[src/rtl/ecc_apb_master.sv]
// APB initiator for the ECC block: writes DATA_IN, CODEWORD_WIDTH, NOISE, then CTRL, waits for done, holds response.
// Define ECC_APB_READBACK_EN to read back the three operand registers before the CTRL write.
module ecc_apb_master #(
  parameter int DATA_WIDTH      = 32,
  parameter int AMBA_ADDR_WIDTH = 20,
  parameter int AMBA_WORD       = 32,
  parameter logic [AMBA_ADDR_WIDTH-1:0] BASE_ADDR = '0,
  parameter int TIMEOUT_CYCLES  = 64
) (
  input  logic                       clk,
  input  logic                       rst,
  input  logic                       cmd_valid,
  output logic                       cmd_ready,
  input  logic [1:0]                 cmd_ctrl,
  input  logic [1:0]                 cmd_width,
  input  logic [DATA_WIDTH-1:0]      cmd_data,
  input  logic [DATA_WIDTH-1:0]      cmd_noise,
  output logic [AMBA_ADDR_WIDTH-1:0] PADDR,
  output logic [AMBA_WORD-1:0]       PWDATA,
  output logic                       PSEL,
  output logic                       PENABLE,
  output logic                       PWRITE,
  input  logic [AMBA_WORD-1:0]       PRDATA,
  input  logic                       operation_done,
  input  logic [DATA_WIDTH-1:0]      data_out,
  input  logic [1:0]                 num_of_errors,
  output logic                       rsp_valid,
  input  logic                       rsp_ready,
  output logic [DATA_WIDTH-1:0]      rsp_data,
  output logic [1:0]                 rsp_nerr,
  output logic [1:0]                 rsp_status
);

  typedef enum logic [2:0] {S_IDLE, S_SETUP, S_ACCESS, S_WAIT, S_RESP} state_t;

`ifdef ECC_APB_READBACK_EN
  localparam int NXFER = 7;
`else
  localparam int NXFER = 4;
`endif
  localparam int CTRL_IDX = NXFER - 1;
  localparam int CW = $clog2(TIMEOUT_CYCLES + 1);

  state_t                state_q;
  logic [2:0]            idx_q;
  logic [CW-1:0]         cnt_q;
  logic [1:0]            ctrl_q, width_q;
  logic [DATA_WIDTH-1:0] data_q, noise_q;

  // Transfer table: writes 0..2, optional reads 3..5, CTRL always at CTRL_IDX.
  function automatic logic [AMBA_ADDR_WIDTH-1:0] xfer_addr(input logic [2:0] idx);
    logic [AMBA_ADDR_WIDTH-1:0] off;
    if (idx == 3'(CTRL_IDX)) off = '0;
    else begin
      case (idx)
        3'd0, 3'd3: off = AMBA_ADDR_WIDTH'(4);
        3'd1, 3'd4: off = AMBA_ADDR_WIDTH'(8);
        default:    off = AMBA_ADDR_WIDTH'(12);
      endcase
    end
    return BASE_ADDR + off;
  endfunction

  function automatic logic [AMBA_WORD-1:0] xfer_word(input logic [2:0] idx, input logic [1:0] c,
                                                      input logic [1:0] w, input logic [DATA_WIDTH-1:0] d,
                                                      input logic [DATA_WIDTH-1:0] n);
    logic [AMBA_WORD-1:0] v;
    if (idx == 3'(CTRL_IDX)) v = AMBA_WORD'(c);
    else begin
      case (idx)
        3'd0, 3'd3: v = AMBA_WORD'(d);
        3'd1, 3'd4: v = AMBA_WORD'(w);
        default:    v = AMBA_WORD'(n);
      endcase
    end
    return v;
  endfunction

  // Next transfer's fields; on accept the operands come straight from the command port.
  logic [2:0]            nidx;
  logic                  n_write;
  logic [AMBA_WORD-1:0]  n_word;
  logic [AMBA_ADDR_WIDTH-1:0] n_addr;

  always_comb begin
    nidx    = (state_q == S_IDLE) ? 3'd0 : idx_q + 3'd1;
    n_write = (nidx < 3'd3) || (nidx == 3'(CTRL_IDX));
    n_addr  = xfer_addr(nidx);
    if (state_q == S_IDLE) n_word = xfer_word(nidx, cmd_ctrl, cmd_width, cmd_data, cmd_noise);
    else                   n_word = xfer_word(nidx, ctrl_q, width_q, data_q, noise_q);
  end

`ifdef ECC_APB_READBACK_EN
  logic mism_q;
  logic rd_mism;
  assign rd_mism = !PWRITE && (PRDATA != xfer_word(idx_q, ctrl_q, width_q, data_q, noise_q));
`else
  logic unused_prdata;
  assign unused_prdata = ^PRDATA;
`endif

  always_ff @(posedge clk or negedge rst) begin
    if (!rst) begin
      state_q    <= S_IDLE;
      idx_q      <= '0;
      cnt_q      <= '0;
      ctrl_q     <= '0;
      width_q    <= '0;
      data_q     <= '0;
      noise_q    <= '0;
      cmd_ready  <= 1'b0;
      PADDR      <= '0;
      PWDATA     <= '0;
      PSEL       <= 1'b0;
      PENABLE    <= 1'b0;
      PWRITE     <= 1'b0;
      rsp_valid  <= 1'b0;
      rsp_data   <= '0;
      rsp_nerr   <= '0;
      rsp_status <= '0;
`ifdef ECC_APB_READBACK_EN
      mism_q     <= 1'b0;
`endif
    end else begin
      case (state_q)
        S_IDLE: begin
          if (cmd_valid && cmd_ready) begin
            ctrl_q    <= cmd_ctrl;
            width_q   <= cmd_width;
            data_q    <= cmd_data;
            noise_q   <= cmd_noise;
            idx_q     <= 3'd0;
            cmd_ready <= 1'b0;
            PSEL      <= 1'b1;
            PENABLE   <= 1'b0;
            PWRITE    <= n_write;
            PADDR     <= n_addr;
            PWDATA    <= n_write ? n_word : '0;
`ifdef ECC_APB_READBACK_EN
            mism_q    <= 1'b0;
`endif
            state_q   <= S_SETUP;
          end else begin
            cmd_ready <= 1'b1;
          end
        end
        S_SETUP: begin
          PENABLE <= 1'b1;
          state_q <= S_ACCESS;
        end
        S_ACCESS: begin
`ifdef ECC_APB_READBACK_EN
          mism_q <= mism_q | rd_mism;
`endif
          if (idx_q == 3'(CTRL_IDX)) begin
            PSEL    <= 1'b0;
            PENABLE <= 1'b0;
            cnt_q   <= CW'(1);
            state_q <= S_WAIT;
`ifdef ECC_APB_READBACK_EN
          end else if (idx_q == 3'(CTRL_IDX - 1) && (mism_q || rd_mism)) begin
            PSEL       <= 1'b0;
            PENABLE    <= 1'b0;
            rsp_valid  <= 1'b1;
            rsp_data   <= '0;
            rsp_nerr   <= '0;
            rsp_status <= 2'b10;
            state_q    <= S_RESP;
`endif
          end else begin
            idx_q   <= nidx;
            PENABLE <= 1'b0;
            PWRITE  <= n_write;
            PADDR   <= n_addr;
            PWDATA  <= n_write ? n_word : '0;
            state_q <= S_SETUP;
          end
        end
        S_WAIT: begin
          if (operation_done) begin
            rsp_valid  <= 1'b1;
            rsp_data   <= data_out;
            rsp_nerr   <= num_of_errors;
            rsp_status <= 2'b00;
            state_q    <= S_RESP;
          end else if (cnt_q == CW'(TIMEOUT_CYCLES - 1)) begin
            // Response lands exactly TIMEOUT_CYCLES after the CTRL access cycle.
            rsp_valid  <= 1'b1;
            rsp_data   <= '0;
            rsp_nerr   <= '0;
            rsp_status <= 2'b01;
            state_q    <= S_RESP;
          end else begin
            cnt_q <= cnt_q + CW'(1);
          end
        end
        S_RESP: begin
          if (rsp_ready) begin
            rsp_valid <= 1'b0;
            cmd_ready <= 1'b1;
            state_q   <= S_IDLE;
          end
        end
        default: state_q <= S_IDLE;
      endcase
    end
  end

endmodule

[config.mk]
export PLATFORM = asap7
export DESIGN_NAME = ecc_apb_master
export DESIGN_NICKNAME = d
export VERILOG_FILES = /design/src/rtl/ecc_apb_master.sv
export SDC_FILE = /design/constraint.sdc
export NUM_CORES = 1
export LEC_CHECK = 0
export BUFFER_PORTS_ARGS = -buffer_cell BUFx2_ASAP7_75t_R
export CORE_ASPECT_RATIO = 0.8
export CORE_MARGIN = 1
export CORE_UTILIZATION = 40
export CORNER = BC
export CTS_CLUSTER_DIAMETER = 30
export DETAILED_ROUTE_END_ITERATION = 10
export PLACE_DENSITY = 0.73
export SYNTH_ARGS = -nofsm -noshare
export SYNTH_HDL_FRONTEND = slang
export SYNTH_SLANG_ARGS = --single-unit
[constraint.sdc]
# times in ps, capacitances in fF
create_clock -name clk -period 250 [get_ports clk]
set_input_delay 50 -clock clk [delete_from_list [all_inputs] [get_ports clk]]
set_output_delay 50 -clock clk [all_outputs]
set_load 3 [all_outputs]
[asap7_excerpts/config.mk]
# Some lines of asap7/config.mk
# A value set with ?= is a default, which the design's own settings replace.
export DONT_USE_CELLS          = *x1p*_ASAP7* *xp*_ASAP7*
export DONT_USE_CELLS          += SDF* ICG*
export MIN_ROUTING_LAYER       ?= M2
export MIN_CLK_ROUTING_LAYER   ?= M4
export MAX_ROUTING_LAYER       ?= M7
[asap7_excerpts/tech.lef]
# Some lines of asap7/lef/asap7_tech_1x_201209.lef
LAYER M1
  TYPE ROUTING ;
  DIRECTION VERTICAL ;
  PITCH 0.036 ;
  WIDTH 0.018 ;
END M1
LAYER M2
  TYPE ROUTING ;
  DIRECTION HORIZONTAL ;
  WIDTH 0.018 ;
  PITCH 0.045 0.036 ;
END M2
LAYER M3
  TYPE ROUTING ;
  DIRECTION VERTICAL ;
  PITCH 0.036 ;
  WIDTH 0.018 ;
END M3
LAYER M4
  TYPE ROUTING ;
  DIRECTION HORIZONTAL ;
  PITCH 0.048 ;
  WIDTH 0.024 ;
END M4
LAYER M5
  TYPE ROUTING ;
  DIRECTION VERTICAL ;
  PITCH 0.048 ;
  WIDTH 0.024 ;
END M5
LAYER M6
  TYPE ROUTING ;
  DIRECTION HORIZONTAL ;
  PITCH 0.064 ;
  WIDTH 0.032 ;
END M6
LAYER M7
  TYPE ROUTING ;
  DIRECTION VERTICAL ;
  PITCH 0.064 ;
  WIDTH 0.032 ;
  TYPE ROUTING ;
  DIRECTION VERTICAL ;
END M7
# Some lines of asap7/lef/asap7sc7p5t_28_R_1x_220121a.lef
SITE asap7sc7p5t
  CLASS CORE ;
  SIZE 0.054 BY 0.270 ;
END asap7sc7p5t
[asap7_excerpts/setRC.tcl]
# Some lines of asap7/setRC.tcl
# kohm/um and fF/um, for estimates until the routed wires are extracted.
set_layer_rc -layer M2 -resistance 4.62311E-02 -capacitance 1.84542E-01
set_layer_rc -layer M3 -resistance 3.63251E-02 -capacitance 1.53955E-01
set_layer_rc -layer M4 -resistance 2.03083E-02 -capacitance 1.89434E-01
set_layer_rc -layer M5 -resistance 1.93005E-02 -capacitance 1.71593E-01
set_layer_rc -layer M6 -resistance 1.18619E-02 -capacitance 1.76146E-01
set_layer_rc -layer M7 -resistance 1.25311E-02 -capacitance 1.47030E-01
set_wire_rc -signal -resistance 3.23151E-02 -capacitance 1.73323E-01
set_wire_rc -clock -resistance 5.13971E-02 -capacitance 1.44549E-01
[asap7_excerpts/cells.lib]
/* An excerpt, not the whole library; the values are those that the flow read. It holds, for a
   selection of cell families, the type with the most total area after synthesis (run 1). It also
   covers part of the worst setup path after layout (run 1). Some of that path's arcs have their
   delay table, with only the index points near the path's slews and loads. Where several tables fit
   an arc's edges, the slowest sets its delay; tables that set no delay on this path are left out.
   Further tables are examples, with their first few index points only. All files have the units and
   conditions of the first. Everything else is left out. */
/* asap7/lib/NLDM/asap7sc7p5t_AO_RVT_FF_nldm_211120.lib.gz */
library (asap7sc7p5t_AO_RVT_FF_nldm_211120) {
  delay_model : table_lookup;
  capacitive_load_unit (1,ff);
  leakage_power_unit : "1pW";
  time_unit : "1ps";
  voltage_unit : "1V";
  input_threshold_pct_fall : 50;
  input_threshold_pct_rise : 50;
  nom_temperature : 0;
  nom_voltage : 0.77;
  output_threshold_pct_fall : 50;
  output_threshold_pct_rise : 50;
  slew_lower_threshold_pct_fall : 10;
  slew_lower_threshold_pct_rise : 10;
  slew_upper_threshold_pct_fall : 90;
  slew_upper_threshold_pct_rise : 90;
  operating_conditions (PVT_0P77V_0C) {
    process : 1;
    temperature : 0;
    voltage : 0.77;
  }
  lu_table_template (delay_template_7x7_x1) {
    variable_1 : input_net_transition;
    variable_2 : total_output_net_capacitance;
  }
  power_lut_template (power_template_7x7_x1) {
    variable_1 : input_transition_time;
    variable_2 : total_output_net_capacitance;
  }
  cell (AO21x1_ASAP7_75t_R) {
    area : 0.08748;
    leakage_power () {
      value : 82.0151;
    }
    pin (Y) {
      direction : output;
      function : "(A1 * A2) + (B)";
      internal_power () {
        related_pin : "B";
        when : "(!A1 * !A2)";
        rise_power (power_template_7x7_x1) {
          index_1 ("5, 10, 20");
          index_2 ("0.72, 1.44, 2.88");
          values ( \
            "0.124563, 0.130423, 0.135505", \
            "0.118582, 0.123404, 0.128664", \
            "0.11508, 0.119451, 0.125006" \
          );
        }
      }
    }
    pin (A1) {
      direction : input;
      capacitance : 0.620008;
    }
    pin (A2) {
      direction : input;
      capacitance : 0.634173;
    }
    pin (B) {
      direction : input;
      capacitance : 0.634463;
    }
  }
  cell (AO32x2_ASAP7_75t_R) {
    area : 0.13122;
    pin (Y) {
      direction : output;
      function : "(A1 * A2 * A3) + (B1 * B2)";
      timing () {
        related_pin : "A3";
        timing_sense : positive_unate;
        timing_type : combinational;
        when : "(A1 * A2 * B1 * !B2)";
        cell_fall (delay_template_7x7_x1) {
          index_1 ("20, 40, 80");
          index_2 ("1.44, 2.88, 5.76");
          values ( \
            "30.4311, 33.332, 37.9802", \
            "34.9363, 37.8348, 42.4808", \
            "42.3157, 45.351, 50.1592" \
          );
        }
      }
    }
    pin (A1) {
      direction : input;
      capacitance : 0.561922;
    }
    pin (A2) {
      direction : input;
      capacitance : 0.469544;
    }
    pin (A3) {
      direction : input;
      capacitance : 0.517215;
    }
    pin (B1) {
      direction : input;
      capacitance : 0.487359;
    }
    pin (B2) {
      direction : input;
      capacitance : 0.443631;
    }
  }
}
/* asap7/lib/NLDM/asap7sc7p5t_INVBUF_RVT_FF_nldm_220122.lib.gz */
library (asap7sc7p5t_INVBUF_RVT_FF_nldm_211120) {
  lu_table_template (delay_template_7x7_x1) {
    variable_1 : input_net_transition;
    variable_2 : total_output_net_capacitance;
  }
  cell (INVx2_ASAP7_75t_R) {
    area : 0.05832;
    pin (Y) {
      direction : output;
      function : "!A";
      timing () {
        related_pin : "A";
        timing_sense : negative_unate;
        timing_type : combinational;
        cell_rise (delay_template_7x7_x1) {
          index_1 ("40, 80, 160");
          index_2 ("2.88, 5.76, 11.52");
          values ( \
            "14.9511, 21.1601, 30.3434", \
            "20.1642, 28.4331, 40.8575", \
            "27.3995, 38.5863, 55.3843" \
          );
        }
      }
    }
    pin (A) {
      direction : input;
      capacitance : 1.32045;
    }
  }
}
/* asap7/lib/NLDM/asap7sc7p5t_SIMPLE_RVT_FF_nldm_211120.lib.gz */
library (asap7sc7p5t_SIMPLE_RVT_FF_nldm_250407) {
  lu_table_template (delay_template_7x7) {
    variable_1 : input_net_transition;
    variable_2 : total_output_net_capacitance;
  }
  cell (AND3x2_ASAP7_75t_R) {
    area : 0.10206;
    pin (Y) {
      direction : output;
      function : "(A * B * C)";
      timing () {
        related_pin : "A";
        timing_sense : positive_unate;
        timing_type : combinational;
        cell_rise (delay_template_7x7) {
          index_1 ("40, 80");
          index_2 ("2.88, 5.76, 11.52");
          values ( \
            "31.2559, 36.2005, 44.7001", \
            "37.4083, 42.3086, 50.8737" \
          );
        }
      }
    }
    pin (A) {
      direction : input;
      capacitance : 0.654126;
    }
    pin (B) {
      direction : input;
      capacitance : 0.612335;
    }
    pin (C) {
      direction : input;
      capacitance : 0.645518;
    }
  }
  cell (NOR2x1_ASAP7_75t_R) {
    area : 0.08748;
    cell_leakage_power : 45.8729;
    leakage_power () {
      value : 45.8729;
    }
    pin (Y) {
      direction : output;
      function : "(!A * !B)";
    }
    pin (A) {
      direction : input;
      capacitance : 1.08944;
    }
    pin (B) {
      direction : input;
      capacitance : 1.10419;
    }
  }
  cell (OR2x2_ASAP7_75t_R) {
    area : 0.08748;
    pin (Y) {
      direction : output;
      function : "(A) + (B)";
      timing () {
        related_pin : "A";
        timing_sense : positive_unate;
        timing_type : combinational;
        cell_rise (delay_template_7x7) {
          index_1 ("10, 20, 40, 80");
          index_2 ("11.52, 23.04");
          values ( \
            "30.1464, 45.4442", \
            "33.0865, 48.3815", \
            "37.4877, 52.8024", \
            "43.3421, 58.6588" \
          );
        }
      }
    }
    pin (A) {
      direction : input;
      capacitance : 0.574119;
    }
    pin (B) {
      direction : input;
      capacitance : 0.572042;
    }
  }
}
/* asap7/lib/NLDM/asap7sc7p5t_SEQ_RVT_FF_nldm_220123.lib */
library (asap7sc7p5t_SEQ_RVT_FF_nldm_220123) {
  power_lut_template (passive_power_template_7x1) {
    variable_1 : input_transition_time;
  }
  cell (DFFASRHQNx1_ASAP7_75t_R) {
    area : 0.37908;
    leakage_power () {
      value : 190.671;
    }
    pin (QN) {
      direction : output;
      function : "IQN";
    }
    pin (CLK) {
      direction : input;
      capacitance : 0.503152;
      internal_power () {
        when : "(!D * !RESETN * !SETN * !QN)";
        rise_power (passive_power_template_7x1) {
          index_1 ("5, 10");
          values ( \
            "0.3345, 0.32966" \
          );
        }
      }
    }
    pin (D) {
      direction : input;
      capacitance : 0.623429;
    }
    pin (RESETN) {
      direction : input;
      capacitance : 0.802909;
    }
    pin (SETN) {
      direction : input;
      capacitance : 1.16446;
    }
    ff (IQN,IQNN) {
      clear : "!SETN";
      clocked_on : "CLK";
      next_state : "!D";
      preset : "!RESETN";
    }
  }
}
**The excerpt's cells in the synthesized netlist (run 1)**

Instances and area:

| library cell | count | area of all instances (sq um) |
|---|---|---|
| DFFASRHQNx1 | 155 | 58.757 |
| AO21x1 | 75 | 6.561 |
| NOR2x1 | 74 | 6.474 |
| AO32x2 | 30 | 3.937 |
| OR2x2 | 4 | 0.350 |
| INVx2 | 2 | 0.117 |
| AND3x2 | 1 | 0.102 |
| types not in the excerpt (30) | 353 | 30.866 |
| all cells | 694 | 107.163 |

**Slew, load and delay along the final worst setup path (run 1)**

Extracted parasitics: loads include the wires, and delays are computed at the effective capacitance, not at the whole load.

- Kind: reg2reg
- Clock arrival at the launching flip-flop: 62.8 ps

Arc by arc:

| library cell | timing arc | edge in and out | wire delay to the input (ps) | input slew (ps) | fanout | load (fF) | arc delay (ps) | output arrival (ps) |
|---|---|---|---|---|---|---|---|---|
| DFFASRHQNx1 | CLK to QN | rise to fall | 0.0 | 12.9 | 10 | 8.70 | 66.1 | 128.9 |
| INVx2 | A to Y | fall to rise | 1.4 | 57.4 | 4 | 3.23 | 18.0 | 148.3 |
| OR2x2 | A to Y | rise to rise | 0.1 | 22.3 | 13 | 13.02 | 33.6 | 182.0 |
| AND3x2 | A to Y | rise to rise | 1.2 | 45.4 | 3 | 2.93 | 32.1 | 215.3 |
| AOI211x1 | B to Y | rise to fall | 0.1 | 15.6 | 2 | 1.98 | 12.7 | 228.1 |
| BUFx3 | A to Y | fall to fall | 0.3 | 31.4 | 17 | 14.60 | 29.2 | 257.6 |
| AO32x2 | A3 to Y | fall to fall | 3.0 | 31.9 | 1 | 0.75 | 31.7 | 292.3 |

- Arrival: 292.4 ps
- Data required time: 307.3 ps
- Setup slack: 14.9 ps

==> results of run 1 <==
## cell usage after synthesis (all sizes together), types with 3 or more instances
master     number
AND2            5
AND3            8
AO21           75
AO32           65
AOI21           3
BUF            71
DFFASRHQN     155
INV            85
NAND2           8
NOR2           75
NOR3            3
OA21           41
OA211           4
OAI21          34
OR2             4
OR3            37
OR4             4
## area by class of cell
cell class | instances | area (um2) | area share
repair buffers | 312 | 23.7 | 0.168
flip-flops and latches | 155 | 58.8 | 0.418
tie cells | 174 | 7.61 | 0.0541
well taps | 106 | 3.09 | 0.0220
clock buffers | 20 | 3.69 | 0.0262
inverters | 85 | 3.75 | 0.0266
clock inverters | 12 | 1.12 | 0.00798
multi-input cells | 381 | 39.0 | 0.277
## sequential cells by signal, summed over array words and instances, names as in the netlist
signal / flops
cmd_ready: 1
PSEL: 1
noise_q: 32
PWDATA: 32
width_q: 2
rsp_status: 1
PWRITE: 1
cnt_q: 7
ctrl_q: 2
PENABLE: 1
state_q: 3
rsp_valid: 1
data_q: 32
idx_q: 3
rsp_nerr: 2
PADDR: 2
rsp_data: 32
## where the power goes
group | switching [W] | internal, W
logic | 0.00131 | 0.00121
registers | 0.000287 | 0.00152
clock network | 0.000401 | 0.000438
## cells by family after synthesis
kind of cell,share of synthesized area
XOR/XNOR,0.00299
other,0.000816
adder cells (fa/ha/maj),0.00122
flip-flops,0.548
AO/OA/AOI/OAI,0.231
buffers and inverters,0.0878
AND/OR/NAND/NOR,0.128
## worst min-delay path by stage
stage	end	from	cells after the start
finish	data_q[12]$_DFFE_PN0P_	cmd_data[12]	2
global route	rsp_data[19]$_DFFE_PN0P_	data_out[19]	2
CTS	rsp_data[1]$_DFFE_PN0P_	data_out[1]	2
detailed placement	PADDR[2]$_DFFE_PN0P_	PADDR[2]$_DFFE_PN0P_	1
global placement	PADDR[2]$_DFFE_PN0P_	PADDR[2]$_DFFE_PN0P_	1
floorplan	PADDR[2]$_DFFE_PN0P_	rst	0
## metrics by stage
| step | std cells | area, um2 | util | setup slack, ps | total power, W |
|---|---|---|---|---|---|
| final | 1245 | 141 | 0.539 | 14.9 | 0.00518 |
| after global routing | 1245 | 141 | 0.539 | 9.41 | 0.00535 |
| after CTS | 1224 | 139 | 0.533 | 16.8 | 0.00518 |
| after detailed placement | 1112 | 129 | 0.492 | 20.5 | 0.00432 |
| after global placement | 1112 | 129 | 0.492 | 22.1 | 0.00429 |
| after floorplan | 866 | 115 | - | 32.5 | 0.00384 |
## repair_timing
item | CTS | global route
setup endpoints to repair | 0 | 0
hold endpoints to repair | 80 | 21
hold buffers | 80 | 21
## per-layer routing
metal	wire length (um)	part of all wire
M7	0	0
M6	0	0
M5	67	0.026
M4	420	0.16
M3	1160	0.45
M2	913	0.36
==> out/qor.csv, run 1 <==
metric,value,unit
cp.required,307,ps
fill_cells,1280,
cp-end-kind,register,
slew_headroom,0.506,
grt_pass1_wl,3980,um
clock_latency,64,ps
htreeDepth,4,
dpl.hpwl,1720,um
use_m3,0.167,
antenna_cells,0,
setup.worst_path.start_class,register,
clockRootBuffer,BUFx4,
busiest_layer,M2,
numPortBuffers,180,
syn_inst,694,
drv_slew,0,
first_pass_iters,4,
grt_pass1_vias,7697,
ctsResizeCount,0,
crit_cells,6,
crit_path_max_incr_delay,66,ps
gr-usage-m4,0.0388,
die_y,16.6,um
reg2reg_to,PWDATA[7]$_DFFE_PN0P_,
synth_seq_cells,155,
yosys-top-cells-area,"DFFASRHQNx1, AO21x1, NOR2x1",
fin_crit,235,ps
syn_area_per_cell,0.154,um2
ys_seq_area_frac,0.548,
hp-class,input pin to register,
rsz0062_at_grt,no,
crit_chain,INVx2 > OR2x2 > AND3x2 > AOI211x1 > BUFx3 > AO32x2,
finalHoldViolCount,0,
wl_per_cell,2.05,um
wirelength,2560,um
fp.dieArea,338,um2
final_cell_mix,"BUFx2, DFFASRHQNx1, TIEHIx1",
crit_path_start,state_q[1]$_DFFE_PN0P_,
start_util,0.410,
first_iter_violations,250,
dieWidth,20.3,um
grtUsageTotal,0.0914,
maxCapViolations,0,
path_clk_slew,13,ps
yosysWarnings,1,
drive_gt1_frac,0.386,
tritoncts,built,
crit_arrival,292,ps
row_count,53,
p_per_area,36800,nW/um2
syn_area,107,um2
globalRoutem2Util,0.225,
p_leak,61.7,nW
cts_buffers,17,
timing.rr.start,state_q[1]$_DFFE_PN0P_,
via_per_inst,6.75,
slowest_stage,DFFASRHQNx1,
cp-endpoint,PWDATA[7]$_DFFE_PN0P_,
worstMarginPinSlew,158,ps
clock_path_buffers,2,
drc,0,
synth_top_cell_by_area,DFFASRHQNx1,
cp_max_fo,17,
peakVddDrop,9400,uV
yosysTopAreaCellShare,0.548,
gp_congestion,0.552,
final_common_cell,BUFx2,
crit_family,flip-flops,
synth_ff_type,DFFASRHQNx1,
finalSetupViolCount,0,
grt_max_degree,46,
worstSetupPathType,register to register,
via_count,8406,
cts_num_sinks,155,
reg2reg_depth,6,
fmax,4250,MHz
area_growth,31.3,%
setup_tns,0,ps
gr-total-overflow,0,
ios,232,
cts_setup_buffers,0,
clock_skew,4.02,ps
fin_nets,1265,
status,completed,
crit_buf_inv,2,
timing.hold.ws,3.47,ps
ant_nets,0,
synth_async_sr_flop_share,1.00,
period_share,0.940,
reg2reg_slack,15,ps
yosysUniqueCellTypes,37,
core,261,um2
No activity file was read; power rests on OpenSTA's default activity.
==> run 2: changes to the inputs <==
--- a/config.mk
+++ b/config.mk
@@ -5,11 +5,12 @@
 export SDC_FILE = /design/constraint.sdc
 export NUM_CORES = 1
 export LEC_CHECK = 0
-export BUFFER_PORTS_ARGS = -buffer_cell BUFx2_ASAP7_75t_R
+export BUFFER_PORTS_ARGS = -buffer_cell BUFx3_ASAP7_75t_R
 export CORE_ASPECT_RATIO = 0.8
 export CORE_MARGIN = 1
 export CORE_UTILIZATION = 40
 export CORNER = BC
+export CTS_BUF_LIST = BUFx4_ASAP7_75t_R
 export CTS_CLUSTER_DIAMETER = 30
 export DETAILED_ROUTE_END_ITERATION = 10
 export PLACE_DENSITY = 0.73
==> run 2 against run 1 <==
  * Hold slack worse by 0.22 ps
  * Critical path depth unchanged
  * Utilization shrank 1.4 points
  * Sequential power hardly changed
  * Die area unchanged
  * Clock power down 34%
  * Register-to-register slack improved by 4 ps
  * Clock-buffer cell count down 1
  * Via count is 4.5% lower
  * Flip-flop and latch count did not move
  * Total power is 4.2% lower
  * Critical path type unchanged
  * Critical endpoint is now PWDATA[25]$_DFFE_PN0P_
==> out/qor.csv, run 2 (synthesis results as in run 1) <==
metric,value,unit,change
cp-end-kind,register,,
start_util,0.410,,unchanged
core,261,um2,unchanged
fin_area,137,um2,-2.5%
p_leak,61.1,nW,-0.98%
grt_max_degree,48,,+4.3%
dpl.hpwl,1730,um,+0.66%
slowest_stage,DFFASRHQNx1,,
fin_crit,231,ps,-4.09 ps
first_iter_violations,261,,+4.4%
slew_headroom,0.537,,+0.0312
final_util,0.525,,-0.0136
setup.worst_path.start_class,register,,
grtUsageTotal,0.0881,,-0.00337
crit_chain,NAND2x2 > OR2x2 > AND3x2 > AOI211x1 > BUFx3 > AO32x2,,
final_cell_mix,"BUFx3, DFFASRHQNx1, TIEHIx1",,
grt_pass1_wl,3780,um,-5.1%
timing.rr.start,state_q[2]$_DFFE_PN0P_,,
clock_skew,4.24,ps,+0.217 ps
maxCapViolations,0,,unchanged
antenna_cells,0,,unchanged
p_per_area,36200,nW/um2,-1.7%
rsz0062_at_grt,no,,
setup_tns,0,ps,unchanged
gr-total-overflow,0,,unchanged
fmax,4330,MHz,+1.8%
clock_latency,58,ps,-6 ps
cp.required,301,ps,-6 ps
wl_per_cell,2.11,um,+2.8%
cts_num_sinks,155,,unchanged
crit_path_max_incr_delay,64,ps,-2 ps
clockRootBuffer,BUFx4,,
path_clk_slew,19,ps,+6 ps
tritoncts,built,,
crit_path_start,state_q[2]$_DFFE_PN0P_,,
htreeDepth,4,,unchanged
status,completed,,
worstSetupPathType,register to register,,
final_common_cell,BUFx3,,
period_share,0.924,,-0.0164
fill_cells,1332,,+4.1%
row_count,53,,unchanged
drive_gt1_frac,0.351,,-0.0353
crit_family,simple AND/OR/NAND/NOR gates,,
wirelength,2500,um,-2.3%
drc,0,,unchanged
finalHoldViolCount,0,,unchanged
via_per_inst,6.78,,+0.47%
peakVddDrop,8700,uV,-7.4%
worstMarginPinSlew,148,ps,-10.0 ps
hp-class,input pin to async pin,,
stdcell_count,1183,,-5.0%
fin_nets,1204,,-4.8%
grt_pass1_vias,7128,,-7.4%
first_pass_iters,4,,unchanged
numPortBuffers,180,,unchanged
area_growth,28.0,%,
ios,232,,unchanged
drv_slew,0,,unchanged
dpl_cell_area,131,um2,+2.1%
crit_arrival,282,ps,-10 ps
dp_cells,1111,,-0.090%
ant_nets,0,,unchanged
finalSetupViolCount,0,,unchanged
gp_congestion,0.554,,+0.45%
fp.dieArea,338,um2,unchanged
cp_max_fo,18,,+1
via_count,8025,,-4.5%
crit_buf_inv,1,,-1
dieWidth,20.3,um,unchanged
cts_buffers,17,,unchanged
clock_path_buffers,2,,unchanged
die_y,16.6,um,unchanged
## run 2: cell types whose count changed in the layout (fill, tap and decap cells not counted)
cell and change:
BUFx2 -241, INVx3 +2, BUFx6f +4, INVx4 +3
INVx5 -7, BUFx8 -1, BUFx3 +174, BUFx10 -16
BUFx4 +18, INVx2 +2
## run 2: repair_timing
item                      4_1_cts  5_1_grt
hold buffers                    2       39
hold endpoints to repair        2       39
setup buffers                   0        0
resized for setup               0        0
## run 2: final cells by class
cell class | instances | area (um2) | share of cell area
clock buffer | 19 | 1.94 | 0.0141
tie | 174 | 7.61 | 0.0555
tap | 106 | 3.09 | 0.0225
multi-input combinational | 381 | 39.0 | 0.285
clock inverter | 12 | 0.933 | 0.00680
inverter | 85 | 3.75 | 0.0273
timing repair buffer | 251 | 22.1 | 0.161
sequential | 155 | 58.8 | 0.428
## run 2: path summary, 6_finish.rpt
check	slack [ps]	to	cells past startpoint
max in group asynchronous	157	data_q[24]$_DFFE_PN0P_	2
worst max-delay path	19	PWDATA[25]$_DFFE_PN0P_	6
worst max register to register	19	PWDATA[25]$_DFFE_PN0P_	6
worst min-delay path	3	noise_q[11]$_DFFE_PN0P_	1
min in group clk	4	data_q[29]$_DFFE_PN0P_	2
worst min register to register	40	PADDR[2]$_DFFE_PN0P_	1
## run 2: layer usage
layer | global-route usage | up-vias | routed length (um) | part of all wire
M2 | 0.218 | 4344 | 921 | 0.37
M3 | 0.156 | 657 | 1120 | 0.45
M1 | - | 2944 | - | -
M5 | 0.0247 | 0 | 67 | 0.027
M7 | 0 | - | 0 | 0
M6 | 0 | 0 | 0 | 0
M4 | 0.0394 | 80 | 386 | 0.15
## run 2: metrics by stage
step	hold slack, ps	total power [W]	setup WS [ps]
5_1_grt	0.0198	0.00513	14.7
3_3_place_gp	39.3	0.00439	25.6
3_5_place_dp	39.6	0.00442	24.5
2_1_floorplan	33.1	0.00384	32.5
6_report	3.25	0.00496	19.0
4_1_cts	0.0142	0.00496	20.5
## run 2: worst register-to-register path, stage by stage, from the launching register on
cell	delay, ps
DFFASRHQNx1	64
NAND2x2	20
OR2x2	31
AND3x2	35
AOI211x1	12
BUFx3	29
AO32x2	35
## run 2: power by group
group	total, W	internal [W]	switching (W)
combinational	0.00261	0.00129	0.00132
sequential	0.00180	0.00152	0.000280
clock	0.000554	0.000206	0.000348
==> run 3: changes to the inputs <==
--- a/config.mk
+++ b/config.mk
@@ -5,15 +5,18 @@
 export SDC_FILE = /design/constraint.sdc
 export NUM_CORES = 1
 export LEC_CHECK = 0
+export ABC_AREA = 1
 export BUFFER_PORTS_ARGS = -buffer_cell BUFx3_ASAP7_75t_R
+export CELL_PAD_IN_SITES_DETAIL_PLACEMENT = 0
+export CELL_PAD_IN_SITES_GLOBAL_PLACEMENT = 2
 export CORE_ASPECT_RATIO = 0.8
 export CORE_MARGIN = 1
-export CORE_UTILIZATION = 40
+export CORE_UTILIZATION = 36
 export CORNER = BC
 export CTS_BUF_LIST = BUFx4_ASAP7_75t_R
 export CTS_CLUSTER_DIAMETER = 30
 export DETAILED_ROUTE_END_ITERATION = 10
-export PLACE_DENSITY = 0.73
+export PLACE_DENSITY = 0.91
 export SYNTH_ARGS = -nofsm -noshare
 export SYNTH_HDL_FRONTEND = slang
 export SYNTH_SLANG_ARGS = --single-unit
==> run 3 against run 2 <==
  * First-iteration DRC count shrank 23%
  * Largest cell class unchanged
  * Total power is 8.9% higher
  * Area after synthesis increased by 11%
  * Largest power group unchanged
  * Cell count grew 12%
  * Combinational power increased by 21%
==> out/qor.csv, run 3 <==
metric,value,unit,change
status,completed,,
cp_max_fo,12,,-6
yosysWarnings,1,,unchanged
yosys-top-cells-area,"DFFASRHQNx1, INVx1, NAND2x1",,
worstMarginPinSlew,146,ps,-2.15 ps
wirelength,2780,um,+11%
hp-class,input pin to register,,
clock_skew,4.07,ps,-0.168 ps
fill_cells,1670,,+25%
holdPathStages,2,,
hold_start,data_out[29],,
crit_arrival,286,ps,+3 ps
cts_buffers,17,,unchanged
setup.worst_path.start_class,register,,
p_leak,70.2,nW,+15%
grtUsageTotal,0.0818,,-0.00626
fmax,4270,MHz,-1.4%
wl_m4,225,um,-42%
final_cell_mix,"BUFx3, DFFASRHQNx1, TIEHIx1",,
timing.rr.start,state_q[2]$_DFFE_PN0P_,,
synthTopCellsByCount,"DFFASRHQNx1, INVx1, NAND2x1, AO21x1, AND3x1",,
cp-end-kind,register,,
synth_seq_cells,155,,unchanged
dpl.hpwl,1940,um,+13%
htreeDepth,4,,unchanged
first_iter_violations,202,,-23%
via_count,8774,,+9.3%
p_per_area,36300,nW/um2,+0.25%
cp.required,301,ps,about the same
drt-m2-wl,1140,um,+24%
die_y,18.3,um,+9.7%
path_clk_slew,19,ps,about the same
timing.hold.ws,4.88,ps,+1.63 ps
reg2reg_to,PWDATA[17]$_DFFE_PN0P_,,
finalSetupViolCount,0,,unchanged
synth_ff_type,DFFASRHQNx1,,
worstSetupPathType,register to register,,
numPortBuffers,180,,unchanged
area_growth,25.2,%,
drc,0,,unchanged
drive_gt1_frac,0.302,,-0.0489
rsz0062_at_grt,no,,
ant_nets,0,,unchanged
slew_headroom,0.544,,+0.00670
peakVddDrop,10100,uV,+16%
fin_crit,234,ps,+3.34 ps
synth_async_sr_flop_share,1.00,,unchanged
fp.dieArea,408,um2,+21%
tritoncts,built,,
reg2reg_depth,8,,+2
grt_pass1_vias,7856,,+10%
fin_nets,1332,,+11%
synth_most_common_cell,DFFASRHQNx1,,
syn_area_per_cell,0.144,um2,-6.8%
drv_slew,0,,unchanged
dieWidth,22.3,um,+10%
grt_pass1_wl,4290,um,+13%
final_common_cell,BUFx3,,
synth_top_cell_by_area,DFFASRHQNx1,,
wl_m3,1270,um,+13%
gp_congestion,0.535,,-3.4%
reg2reg_slack,16,ps,-3 ps
clock_path_buffers,2,,unchanged
yosysUniqueCellTypes,38,,+2.7%
hold_end,rsp_data[29]$_DFFE_PN0P_,,
gr-total-overflow,0,,unchanged
row_count,59,,+11%
core,323,um2,+24%
syn_inst,827,,+19%
start_util,0.369,,-0.0415
setup_tns,0,ps,unchanged
ys_seq_area_frac,0.494,,-0.0544
via_per_inst,6.63,,-2.2%
ios,232,,unchanged
finalHoldViolCount,0,,unchanged
clock_latency,56,ps,about the same
cts_num_sinks,155,,unchanged
syn_area,119,um2,+11%
wl_per_cell,2.10,um,-0.38%
clockRootBuffer,BUFx4,,
antenna_cells,0,,unchanged
yosysTopAreaCellShare,0.494,,-0.0544
maxCapViolations,0,,unchanged
grt_max_degree,55,,+15%
period_share,0.937,,+0.0134
first_pass_iters,3,,-1
[run 3: cell types whose count changed in the layout (fill, tap and decap cells not counted), sizes merged, moves of 7 or more]
cell	before	now
AOI22	1	31
AOI21	3	29
AND3	8	55
AO22	1	34
AO21	75	63
OR4	4	27
BUF	270	263
INV	97	168
AO32	65	1
OA21	41	20
NAND2	8	78
OR3	37	1
NOR2	75	46
[run 3: cell families (layout without fill, tap and decap cells)]
family	Yosys count	after routing	share of synthesized area
buffers and inverters	225	431	0.109
AND/OR/NAND/NOR	221	221	0.178
AO/OA/AOI/OAI	220	220	0.214
flip-flops	155	155	0.494
XOR/XNOR	4	4	0.00539
other	2	174	0.000735
[run 3: metrics by stage]
step                      std cells   util  power (W)  worst slack, ps  area (um2)
after floorplan                 999      -    0.00419             48.8         126
after global placement         1254  0.443    0.00479             1.78         143
after detailed placement       1254  0.443    0.00480             4.37         143
after CTS                      1288  0.453    0.00535             2.31         146
after global routing           1323  0.462    0.00560             5.62         149
final                          1323  0.462    0.00540             15.7         149
[run 3: worst max-delay path, cell delays in order, from the launching register on]
cell         delay (ps)
DFFASRHQNx1          59
NAND2x2              18
NOR2x2               19
BUFx3                18
NOR3x1               18
NOR2x2               35
BUFx3                32
AOI22x1              16
OAI21x1               8
[run 3: layer usage]
| metal | GRT usage | vias up | share of wire |
|---|---|---|---|
| M3 | 0.148 | 526 | 0.46 |
| M7 | 0 | - | 0 |
| M4 | 0.0256 | 161 | 0.081 |
| M5 | 0.0312 | 0 | 0.052 |
| M1 | - | 3226 | - |
| M6 | 0 | 0 | 0 |
| M2 | 0.200 | 4861 | 0.41 |
[run 3: final cells by class]
type	instances	area (um2)	share of cell area
clock buffer	19	1.94	0.0130
clock inverter	12	0.933	0.00626
inverter	156	7.09	0.0476
multi-input combinational	445	47.3	0.317
sequential	155	58.8	0.394
tap	118	3.44	0.0231
tie	174	7.61	0.0511
timing repair buffer	244	22.0	0.147
[run 3: timing repair]
item	in CTS	in global routing
resized for setup	0	2
endpoints found under the setup margin	0	30
hold buffers	3	23
hold endpoints to repair	3	25
setup buffers	0	12
[run 3: power breakdown]
group	switching, W	internal [W]
logic	0.00183	0.00134
registers	0.000186	0.00149
clock network	0.000356	0.000206
[run 3: how the worst max path moves through the flow]
stage                      startpoint                      to
6_report       state_q[2]$_DFFE_PN0P_  PWDATA[17]$_DFFE_PN0P_
3_5_place_dp   state_q[1]$_DFFE_PN0P_  PWDATA[26]$_DFFE_PN0P_
4_1_cts        state_q[1]$_DFFE_PN0P_   PWDATA[4]$_DFFE_PN0P_
2_1_floorplan  state_q[2]$_DFFE_PN0P_  PWDATA[21]$_DFFE_PN0P_
5_1_grt        state_q[2]$_DFFE_PN0P_   PWDATA[6]$_DFFE_PN0P_
3_3_place_gp   state_q[1]$_DFFE_PN0P_  PWDATA[26]$_DFFE_PN0P_
